===== config.mk =====
export PLATFORM = ihp-sg13g2
export DESIGN_NAME = baud_cfg_ctrl
export DESIGN_NICKNAME = d
export VERILOG_FILES = /design/src/rtl/baud_cfg_ctrl.sv
export SDC_FILE = /design/constraint.sdc
export NUM_CORES = 1
export LEC_CHECK = 0
export BUFFER_PORTS_ARGS = -buffer_cell sg13g2_buf_2
export CAP_MARGIN = 25
export CORE_MARGIN = 22
export CORE_UTILIZATION = 35
export CTS_CLUSTER_DIAMETER = 50
export DETAILED_ROUTE_END_ITERATION = 10
export PLACE_DENSITY = 0.58
export SLEW_MARGIN = 10
export SYNTH_ARGS = -nofsm -noshare
export SYNTH_HDL_FRONTEND = slang
export SYNTH_SLANG_ARGS = --single-unit

===== constraint.sdc =====
create_clock -name clk -period 2.5 [get_ports clk]
set_input_delay 0.5 -clock clk [delete_from_list [all_inputs] [get_ports clk]]
set_output_delay 0.5 -clock clk [all_outputs]
set_load 0.005 [all_outputs]

===== src/rtl/baud_cfg_ctrl.sv =====
// rtl/baud_cfg_ctrl.sv - divisor load sequencer for the SPART baud rate generator
module baud_cfg_ctrl #(
    parameter logic [15:0] DIV0       = 16'd2603,
    parameter logic [15:0] DIV1       = 16'd1301,
    parameter logic [15:0] DIV2       = 16'd651,
    parameter logic [15:0] DIV3       = 16'd325,
    parameter int          SETTLE_CYC = 16
) (
    input  logic        clk,
    input  logic        rst,
    input  logic [1:0]  baud_sel,
    input  logic        wr_req,
    input  logic [15:0] wr_div,
    output logic        wr_ack,
    output logic        wr_err,
    output logic        brg_load_high,
    output logic        brg_load_low,
    output logic [7:0]  brg_data,
    output logic        cfg_busy,
    output logic        cfg_done,
    output logic        brg_valid,
    output logic [15:0] cur_div
);

    typedef enum logic [1:0] {IDLE, LOAD_HI, LOAD_LO, SETTLE} state_t;

    localparam logic [4:0] SETTLE_LAST = 5'(SETTLE_CYC - 1);

    state_t      state;
    logic        pend_wr;
    logic        pend_sel;
    logic [15:0] pend_div;
    logic [15:0] work_div;
    logic [1:0]  sel_q;
    logic [4:0]  settle_cnt;
    logic [15:0] sel_div;
    logic [15:0] svc_div;
    logic        wr_ok;

    always_comb begin
        sel_div = DIV0;
        case (sel_q)
            2'd0:    sel_div = DIV0;
            2'd1:    sel_div = DIV1;
            2'd2:    sel_div = DIV2;
            default: sel_div = DIV3;
        endcase
    end

    // Host writes win over switch changes; the loser stays pending.
    assign svc_div = pend_wr ? pend_div : sel_div;
    assign wr_ok   = (wr_div >= 16'd2);

    always_ff @(posedge clk) begin
        if (rst) begin
            state         <= IDLE;
            pend_wr       <= 1'b0;
            pend_sel      <= 1'b1;
            pend_div      <= '0;
            work_div      <= '0;
            sel_q         <= baud_sel;
            settle_cnt    <= '0;
            wr_ack        <= 1'b0;
            wr_err        <= 1'b0;
            brg_load_high <= 1'b0;
            brg_load_low  <= 1'b0;
            brg_data      <= '0;
            cfg_busy      <= 1'b0;
            cfg_done      <= 1'b0;
            brg_valid     <= 1'b0;
            cur_div       <= 16'h028B;
        end else begin
            wr_ack   <= wr_req && wr_ok;
            wr_err   <= wr_req && !wr_ok;
            cfg_done <= 1'b0;
            case (state)
                IDLE: begin
                    if (pend_wr || pend_sel) begin
                        work_div <= svc_div;
                        if (pend_wr) pend_wr  <= 1'b0;
                        else         pend_sel <= 1'b0;
                        state         <= LOAD_HI;
                        brg_load_high <= 1'b1;
                        brg_data      <= svc_div[15:8];
                        cfg_busy      <= 1'b1;
                        brg_valid     <= 1'b0;
                    end
                end
                LOAD_HI: begin
                    state         <= LOAD_LO;
                    brg_load_high <= 1'b0;
                    brg_load_low  <= 1'b1;
                    brg_data      <= work_div[7:0];
                end
                LOAD_LO: begin
                    state        <= SETTLE;
                    brg_load_low <= 1'b0;
                    brg_data     <= '0;
                    cur_div      <= work_div;
                    settle_cnt   <= '0;
                end
                SETTLE: begin
                    if (settle_cnt == SETTLE_LAST) begin
                        state     <= IDLE;
                        cfg_busy  <= 1'b0;
                        cfg_done  <= 1'b1;
                        brg_valid <= 1'b1;
                    end else begin
                        settle_cnt <= settle_cnt + 5'd1;
                    end
                end
                default: state <= IDLE;
            endcase
            // New requests are recorded last so they win over a same-cycle service clear.
            if (wr_req && wr_ok) begin
                pend_wr  <= 1'b1;
                pend_div <= wr_div;
            end
            if (baud_sel != sel_q) begin
                pend_sel <= 1'b1;
                sel_q    <= baud_sel;
            end
        end
    end

endmodule


==> results of run 1 <==
cell families after synthesis:
group                     after synthesis  share of synthesized area, %
and+or+nand+nor                       140                         18.46
AOI/OAI and AO/OA                      98                         15.70
DFF                                    74                         57.46
buffers and inverters                  48                         6.069
muxes                                   6                         1.726
xor gates and xnor gates                2                        0.4602
other                                   1                        0.1150
routing by layer:
| metal | track usage, % | vias up |
|---|---|---|
| Metal3 | 8.964 | 31 |
| Metal1 | - | 1530 |
| Metal2 | 12.77 | 1281 |
| Metal4 | 0 | 0 |
| Metal5 | 0 | - |
power groups by stage:
stage	registers (mW)	clock network, mW	logic, mW
3_3_place_gp	1.72	0	0.206
2_1_floorplan	1.71	0	0.141
4_1_cts	1.71	0.825	0.209
3_5_place_dp	1.72	0	0.208
5_1_grt	1.71	0.868	0.237
6_report	1.71	0.807	0.209
critical path: cells and delay by family:
kind | cells | cell delay (ns)
AO/OA/AOI/OAI | 2 | 0.18
AND/OR/NAND/NOR | 2 | 0.50
buffers and inverters | 2 | 0.27
layout by cell type (no fill, tap or decap):
master     n
dfrbpq_1  74
tiehi     74
nand2_1   63
buf_2     51
a21oi_1   46
buf_1     29
o21ai_1   28
inv_1     24
nor2_1    17
buf_8     16
nand3_1   15
nor2b_1   13
a221oi_1  12
nor3_1     9
a21o_1     8
mux2_1     6
nor4_1     4
a22oi_1    4
nand2b_1   4
and3_1     3
nor2_2     3
or2_1      2
and4_1     2
nand4_1    2
and2_1     2
xnor2_1    2
inv_2      1
nand2_2    1
buf_4      1
cell type report:
| type | count | area share (%) |
|---|---|---|
| timing repair buffer | 80 | 8.789 |
| inverter | 19 | 1.374 |
| sequential | 74 | 47.33 |
| clock buffer | 17 | 5.117 |
| tie | 74 | 7.013 |
| multi-input combinational | 246 | 29.95 |
| clock inverter | 6 | 0.4264 |
per-stage QoR:
step / area (sq um) / hold slack (ns) / power (mW)
3_5_place_dp: 7234 / 0.2735 / 1.929
3_3_place_gp: 7234 / 0.2736 / 1.927
2_1_floorplan: 6838 / 0.2589 / 1.850
4_1_cts: 7659 / 0.2535 / 2.740
5_1_grt: 7659 / 0.2392 / 2.815
6_report: 7659 / 0.2673 / 2.720
flip-flops by register name, indices dropped and copies added (netlist names), 2 cells and up:
| name | flops |
|---|---|
| pend_div | 16 |
| settle_cnt | 5 |
| work_div | 16 |
| brg_data | 8 |
| cur_div | 16 |
| sel_q | 2 |
| state | 2 |
path summary, 6_finish.rpt:
path	startpoint	endpoint	slack [ns]	depth (start not counted)
setup / recovery	wr_div[4]	pend_div[13]	1.25	6
hold / removal	baud_sel[1]	sel_q[1]	0.27	1
setup reg to reg	state[0]	brg_valid	1.32	7
hold reg to reg	settle_cnt[4]	settle_cnt[4]	0.28	2
==> metrics.md, run 1 <==
| Metric | Value |
|---|---|
| CTS Root Buffer Type | `buf_4` |
| Failing checks | `fanout limit` |
| Vias in the first global route | `between 3000 and 4000` |
| Area Overhead vs Synth | `21.40%` |
| Synth Instances | `roughly 370` |
| Period minus WS final | `approximately 1.2 ns` |
| Initial core utilization | `between 30% and 40%` |
| DR vias/cell | `5.508` |
| Total track usage | `around 5.3%` |
| Final Max Tran Viols | `0` |
| Critical-path maximum fanout | `8` |
| Filler cell count | `around 1100` |
| Maxcap violations | `0` |
| Placed insts | `493` |
| Post-synthesis cell type count | `29` |
| Sequential fraction of the synthesis area | `between 50 and 60%` |
| Num ports | `52` |
| Die area | `roughly 0.032 sq mm` |
| GPL Wtd Cong | `~0.5` |
| Switching power | `about 0.48 mW` |
| Top Layer Used | `Metal4` |
| Max IR drop VDD | `between 3 and 4 mV` |
| Skew-Pair Late Insertion Delay | `0.34 ns` |
| Grt total ovfl | `0` |
| CTS H-tree depth | `4` |
| CP max stage cell | `and4_1` |
| Antenna-violating nets left | `0` |
| Antenna diodes | `0` |
| Clock Sinks | `74` |
| Slew HR | `between 80% and 90%` |
| Clock skew | `0.004988 ns` |
| RSZ-0062 raised after global routing | `false` |
| Switching share of power | `between 10% and 20%` |
| Via count | `around 2800` |
| Count leader, synth | `dfrbpq_1` |
| Final Util | `a little over two fifths` |
| DRT Pass-1 Iters | `4` |
| Final-report setup violation count | `0` |
| Status | `complete, but fails checks` |
| F_max | `801.4 MHz` |
| Bufs on Longest Clock Path | `2` |
| Rows | `35` |
| Setup ws final | `about 1.3 ns` |
| Logic pwr share | `a little under 8%` |
| WL Metal2 | `~6200 um` |
| Hold Crit Class | `primary input to register` |
| Final net count | `around 530` |
| Total CTS buffers | `17` |
| Mapped Area | `0.006309 sq mm` |
| Critical Path End Type | `register` |
| Non-filler cells, final | `~520` |
| Fin Setup TNS | `0 ns` |
| Critical path type | `primary input to register` |
| Static leakage | `about 660 nW` |
| Multi-input gate area | `about 0.0023 sq mm` |
| Pin count of the biggest net entering global routing | `17` |
| CP Cell Sequence | `buf_2, nor4_1, and4_1, buf_1, o21ai_1, a21oi_1` |
| CP peak stage delay | `approximately 0.31 ns` |
| Seq cells post-synth | `74` |
| Avg Cell Area, Syn | `approximately 17 sq um` |
| YS warnings | `1` |
| CTS tree | `done` |
| Core Area | `about 0.018 sq mm` |
| Startpoint Class | `primary input` |
| Initial antenna violation count | `0` |
| Sequential share of power | `between 60 and 70%` |
| Reg area | `0.003625 sq mm` |
| Slew @ Worst Pin | `roughly 0.32 ns` |
| Yosys top cell area share | `57.46%` |
| CTS Hold Bufs | `0` |
| Metal4 wire length | `between 100 and 150 um` |
| Cts repair resizes | `0` |
| Final Hold Fails | `0` |
| Die width | `roughly 180 um` |
| Drt drc | `0` |
| I/O Buffers | `between 50 and 60` |
| DR WL/cell | `about 23 um` |
| 1st-iter DRT viols | `roughly 120` |
| Detailed Place HPWL | `~9600 um` |
| First-pass GRT wire length | `about 19000 um` |
| Final Cycle Share | `roughly 50%` |
| Routed wire length | `12020 um` |
| Post-place setup slack | `0.9009 ns` |
| Die Y | `178.3 um` |
| Power share of the clock group | `between 20% and 30%` |
| Tap cells | `0` |
| Req. time, crit path | `~2.7 ns` |
| Max-fanout violation count | `1` |
| Critical Path AT | `1.45 ns` |
| Most frequent cells after synthesis | `dfrbpq_1, nand2_1, a21oi_1` |
| Clk slew on worst S/H paths | `0.03 ns` |
| Top cells by area, synth | `dfrbpq_1, nand2_1, a21oi_1` |
| Ys flop type | `dfrbpq_1` |
| Largest area contributor in the netlist | `dfrbpq_1` |
| Internal | `between 2 and 2.5 mW` |
| Share of layout cells above drive strength 1 | `roughly 14%` |
| Pwr dens | `about 360 mW/mm^2` |
| Post-CTS setup buffer count | `0` |
| WL Metal3 | `5680 um` |
(Power assumes the default switching activity.)
==> run 2: changes to the inputs <==
--- a/config.mk
+++ b/config.mk
@@ -11,7 +11,7 @@
 export CORE_UTILIZATION = 35
 export CTS_CLUSTER_DIAMETER = 50
 export DETAILED_ROUTE_END_ITERATION = 10
-export PLACE_DENSITY = 0.58
+export PLACE_DENSITY = 0.6
 export SLEW_MARGIN = 10
 export SYNTH_ARGS = -nofsm -noshare
 export SYNTH_HDL_FRONTEND = slang
==> constraint.sdc (replaced) <==
create_clock -name clk -period 1.07 [get_ports clk]
set_input_delay 0.214 -clock clk [delete_from_list [all_inputs] [get_ports clk]]
set_output_delay 0.214 -clock clk [all_outputs]
set_load 0.005 [all_outputs]
==> metrics.md, run 2 (same netlist as run 1, synthesis figures left out) <==
| Metric | Value |
|---|---|
| Status | `complete, but fails checks` |
| Failing checks | `fanout limit` |
| Reg-to-Reg End | `brg_data[1]` |
| Core Area | `approximately 0.018 sq mm` |
| Pwr dens | `about 810 mW/mm^2` |
| First-pass GRT wire length | `19430 um` |
| Worst Path Buf+Inv | `2` |
| CTS Root Buffer Type | `buf_4` |
| DR vias/cell | `5.358` |
| Final Hold Fails | `0` |
| DRT Pass-1 Iters | `4` |
| Die Y | `178.3 um` |
| Critical Path AT | `approximately 1.2 ns` |
| Final net count | `roughly 560` |
| Bufs on Longest Clock Path | `2` |
| Area Overhead vs Synth | `25.60%` |
| Hold depth | `3` |
| Regs by FF count | `cur_div (16), pend_div (16), work_div (16)` |
| Total track usage | `between 5 and 6%` |
| 1st-iter DRT viols | `about 140` |
| Clock skew | `about 0.0032 ns` |
| Drt drc | `0` |
| Critical Path End Type | `register` |
| Die area | `approximately 0.032 sq mm` |
| Slew @ Worst Pin | `around 0.23 ns` |
| Skew-Pair Late Insertion Delay | `~0.33 ns` |
| Period minus WS final | `just under 1 ns` |
| F_max | `approximately 1000 MHz` |
| Final-report setup violation count | `0` |
| Share of layout cells above drive strength 1 | `between 15 and 20%` |
| Vias in the first global route | `approximately 3000` |
| Critical-path maximum fanout | `7` |
| Detailed Place HPWL | `between 9000 and 10000 um` |
| CP Cell Sequence | `or2_1, buf_1, a221oi_1, inv_1, a221oi_1` |
| Clk slew on worst S/H paths | `~0.030 ns` |
| Most used cell, CP | `a221oi_1` |
| Power Total | `about 6.4 mW` |
| Initial antenna violation count | `0` |
| Commonest non-fill, non-tap cells in the layout | `dfrbpq_1, tiehi, nand2_1, buf_2, a21oi_1` |
| Req. time, crit path | `1.26 ns` |
| Reg2reg setup slack | `0.08 ns` |
| Hold_sp | `wr_div[14]` |
| Delay-heaviest family, CP | `compound AO/OA/AOI/OAI gates` |
| Initial core utilization | `between 30 and 40%` |
| Static leakage | `641.3 nW` |
| Final Util | `roughly 45%` |
| Hold Crit Class | `primary input to register` |
| Num ports | `52` |
| Clock Sinks | `74` |
| Antenna-violating nets left | `0` |
| Antenna diodes | `0` |
| Startpoint Class | `register` |
| Slew HR | `between 90 and 100%` |
| Total CTS buffers | `17` |
| Max-fanout violation count | `1` |
| Routed wire length | `12310 um` |
| CTS tree | `done` |
| Rows | `35` |
| I/O Buffers | `51` |
| Final Cycle Share | `92.20%` |
| CP peak stage delay | `0.22 ns` |
| Maxcap violations | `0` |
| Critical path type | `register to register` |
| RSZ-0062 raised after global routing | `false` |
| Tap cells | `0` |
| Final Max Tran Viols | `0` |
| Worst Hold End | `pend_div[14]` |
| Die width | `178.3 um` |
| RR Startpoint | `state[1]` |
| CP max stage cell | `dfrbpq_1` |
| CTS H-tree depth | `4` |
| FF-to-FF path depth | `5` |
| Pin count of the biggest net entering global routing | `17` |
| Max IR drop VDD | `between 20 and 25 mV` |
| DR WL/cell | `about 23 um` |
| Grt total ovfl | `0` |
| GPL Wtd Cong | `~0.51` |
| Via count | `around 2900` |
[run 2: worst min-delay path, delay by kind of cell]
| family | cells | cell delay (ns) |
|---|---|---|
| and+or+nand+nor | 1 | 0.04 |
| buffers and inverters | 1 | 0.06 |
| AOI/OAI and AO/OA | 1 | 0.05 |
[run 2: layer usage]
metal,GRT usage [%],up-vias,wire length [um]
Metal2,13.57,1275,6462
Metal1,-,1599,-
Metal4,0.05785,7,197
Metal3,8.909,39,5611
Metal5,0,-,36
[run 2: timing repair]
action                                  in CTS  in global routing
hold buffers                                 2                  0
endpoints found under the setup margin       0                  2
setup buffers                                0                  1
resized for setup                            0                  1
endpoints found under the hold margin        2                  0
[run 2: layout make-up]
cell class              instances  area, sq um
clock buffers                  17        391.9
clock inverters                 6        32.66
fillers                      1107         9794
inverters                      19        105.2
multi-input cells             246         2295
flip-flops and latches         74         3625
tie cells                      74        537.1
repair buffers                109        936.2
[run 2: power breakdown]
group          switching (mW)  total (mW)  internal, mW
logic                   0.311       0.527         0.215
registers              0.0686        3.98          3.91
clock network           0.737        1.88          1.14
total                    1.12        6.39          5.27
[run 2: worst max-delay path by stage]
stage,start,cells after the start,slack (ns),to
3_5_place_dp,wr_div[9],6,-0.12,pend_div[12]
6_report,state[1],5,0.08,brg_data[1]
4_1_cts,state[1],4,0.05,brg_data[0]
3_3_place_gp,wr_div[9],6,-0.11,pend_div[12]
5_1_grt,state[0],6,0.008,cur_div[15]
2_1_floorplan,wr_div[1],6,0.11,pend_div[13]
[run 2: stage by stage]
step           hold slack (ns)  setup WS [ns]  cells  TNS [ns]  area (sq um)
6_report               0.06546        0.08341    545         0          7923
5_1_grt                0.03779       0.007799    545         0          7923
4_1_cts                0.04922        0.05079    544         0          7913
3_5_place_dp            0.2779        -0.1228    519    -1.800          7455
3_3_place_gp            0.2728        -0.1100    519    -1.773          7455
2_1_floorplan           0.2589         0.1059    442         0          6838
==> run 3: changes to the inputs <==
--- a/config.mk
+++ b/config.mk
@@ -8,10 +8,10 @@
 export BUFFER_PORTS_ARGS = -buffer_cell sg13g2_buf_2
 export CAP_MARGIN = 25
 export CORE_MARGIN = 22
-export CORE_UTILIZATION = 35
+export CORE_UTILIZATION = 51
 export CTS_CLUSTER_DIAMETER = 50
 export DETAILED_ROUTE_END_ITERATION = 10
-export PLACE_DENSITY = 0.6
+export PLACE_DENSITY = 0.81
 export SLEW_MARGIN = 10
 export SYNTH_ARGS = -nofsm -noshare
 export SYNTH_HDL_FRONTEND = slang
==> metrics.md, run 3 (same netlist as run 1, synthesis figures left out) <==
| Metric | Value |
|---|---|
| Initial core utilization | `about half` |
| Clock Sinks | `74` |
| Vias in the first global route | `3048` |
| Max-fanout violation count | `1` |
| Pin count of the biggest net entering global routing | `17` |
| Post-place setup slack | `-0.1671 ns` |
| Num ports | `between 50 and 60` |
| Die Y | `155.2 um` |
| Share of layout cells above drive strength 1 | `about 16%` |
| Final-report setup violation count | `0` |
| DRT Pass-1 Iters | `4` |
| Reg2reg setup slack | `about 0.034 ns` |
| Hold_sp | `wr_div[3]` |
| F_max | `964.9 MHz` |
| Most used cell, CP | `o21ai_1` |
| Die area | `0.02409 sq mm` |
| Slew @ Worst Pin | `0.2353 ns` |
| Rows | `29` |
| Via count | `~3000` |
| Startpoint Class | `register` |
| Regs by FF count | `cur_div (16), pend_div (16), work_div (16)` |
| Drt drc | `0` |
| Critical Path End Type | `register` |
| Final Util | `about 66%` |
| Area Overhead vs Synth | `26.23%` |
| WL Metal3 | `between 5000 and 6000 um` |
| Metal4 wire length | `roughly 520 um` |
| Static leakage | `just over 300 nW` |
| Critical path type | `register to register` |
| DR vias/cell | `about 5.5` |
| CTS tree | `done` |
| Final Max Tran Viols | `0` |
| Final Cycle Share | `96.86%` |
| RR Startpoint | `pend_wr` |
| Placed cell area | `0.007477 sq mm` |
| I/O Buffers | `between 50 and 60` |
| Period minus WS final | `1.036 ns` |
| Failing checks | `fanout limit` |
| Post-route cell area | `around 0.008 sq mm` |
| Leading cell type in the layout, fill and taps excluded | `tiehi` |
| GPL Wtd Cong | `between 0.5 and 0.6` |
| Reg-to-Reg End | `brg_data[2]` |
| Final net count | `560` |
| CTS Root Buffer Type | `buf_4` |
| CP Cell Sequence | `buf_8, nand2b_1, o21ai_1, a21oi_1, o21ai_1` |
| Clk slew on worst S/H paths | `0.04 ns` |
| Worst Hold End | `pend_div[3]` |
| Setup ws final | `0.03360 ns` |
| Delay-heaviest family, CP | `compound AO/OA/AOI/OAI gates` |
| Bufs on Longest Clock Path | `2` |
| Grt total ovfl | `0` |
| Total track usage | `7.108%` |
| Die width | `~160 um` |
| Maxcap violations | `0` |
| Skew-Pair Late Insertion Delay | `~0.33 ns` |
| Pwr dens | `a little over 800 mW/mm^2` |
| CTS H-tree depth | `4` |
| WL Metal2 | `6595 um` |
| Detailed Place HPWL | `between 9000 and 10000 um` |
| Worst Path Buf+Inv | `1` |
| Power Total | `6.408 mW` |
| Critical Path AT | `1.23 ns` |
| Slew HR | `90.61%` |
| DR WL/cell | `between 20 and 25 um` |
| CP max stage cell | `dfrbpq_1` |
| Max IR drop VDD | `roughly 10 mV` |
| Routed wire length | `12190 um` |
| Hold Slack | `approximately 0.058 ns` |
| Tap cells | `0` |
| Antenna-violating nets left | `0` |
| RSZ-0062 raised after global routing | `true` |
| First-pass GRT wire length | `between 15000 and 20000 um` |
| Antenna diodes | `0` |
| Core Area | `0.01215 sq mm` |
| Total CTS buffers | `17` |
| CP peak stage delay | `between 0.2 and 0.25 ns` |
| 1st-iter DRT viols | `about 200` |
| Hold Crit Class | `primary input to register` |
| Final Hold Fails | `0` |
| Hold depth | `3` |
| Initial antenna violation count | `0` |
| Clock skew | `0.003637 ns` |
| Commonest non-fill, non-tap cells in the layout | `tiehi, dfrbpq_1, nand2_1, buf_2, a21oi_1` |
| Status | `complete, but fails checks` |
| Critical-path maximum fanout | `8` |
| Req. time, crit path | `1.27 ns` |
| FF-to-FF path depth | `5` |
| Top Layer Used | `Metal4` |
-- run 3: changes by cell type in the layout (fill, tap and decap cells not counted) --
cell	delta
buf_2	-4
buf_8	+4
a21o_1	+1
a21o_2	-1
buf_1	-1
buf_4	-1
dfrbpq_1	-1
dfrbpq_2	+1
nor2b_1	-1
nor2b_2	+1
-- run 3: per-layer routing --
layer,up-vias,global-route usage [%]
Metal1,1592,-
Metal2,1309,18.98
Metal3,100,10.34
Metal4,0,0.2111
Metal5,-,0
-- run 3: how the worst max path moves through the flow --
stage / startpoint / slack [ns] / depth (start not counted) / end
6_report: pend_wr / 0.03 / 5 / brg_data[2]
5_1_grt: pend_wr / -0.02 / 5 / brg_data[2]
4_1_cts: pend_wr / 0.04 / 5 / brg_data[2]
3_5_place_dp: wr_div[9] / -0.17 / 6 / pend_div[10]
3_3_place_gp: wr_div[9] / -0.08 / 6 / pend_div[2]
2_1_floorplan: wr_div[1] / 0.11 / 6 / pend_div[13]
-- run 3: timing repair --
| action | 4_1_cts | 5_1_grt |
|---|---|---|
| endpoints found under the hold margin | 2 | 0 |
| setup endpoints to repair | 0 | 8 |
| setup buffers | 0 | 3 |
| resized for setup | 0 | 3 |
| hold buffers | 2 | 0 |
-- run 3: area by class of cell --
type	count	area (sq um)
flip-flops and latches	74	3627
clock buffers	17	391.9
repair buffers	107	972.5
inverters	19	105.2
clock inverters	6	32.66
fillers	611	4191
multi-input cells	246	2297
tie cells	74	537.1
-- run 3: worst reg2reg max path, stage delays in order, from the launching register on --
cell and delay, ns:
dfrbpq_1 0.24, buf_8 0.12, nand2b_1 0.11, o21ai_1 0.20, a21oi_1 0.11, o21ai_1 0.12
-- run 3: power by group --
| part | switching [mW] | internal (mW) | total, mW |
|---|---|---|---|
| clock network | 0.733 | 1.14 | 1.88 |
| logic | 0.315 | 0.228 | 0.543 |
| registers | 0.0765 | 3.91 | 3.99 |
-- run 3: metrics by stage --
stage                     setup TNS, ns  instances
after floorplan                       0        442
after global placement           -1.112        515
after detailed placement         -2.070        515
after CTS                             0        540
after global routing           -0.05667        543
final                                 0        543
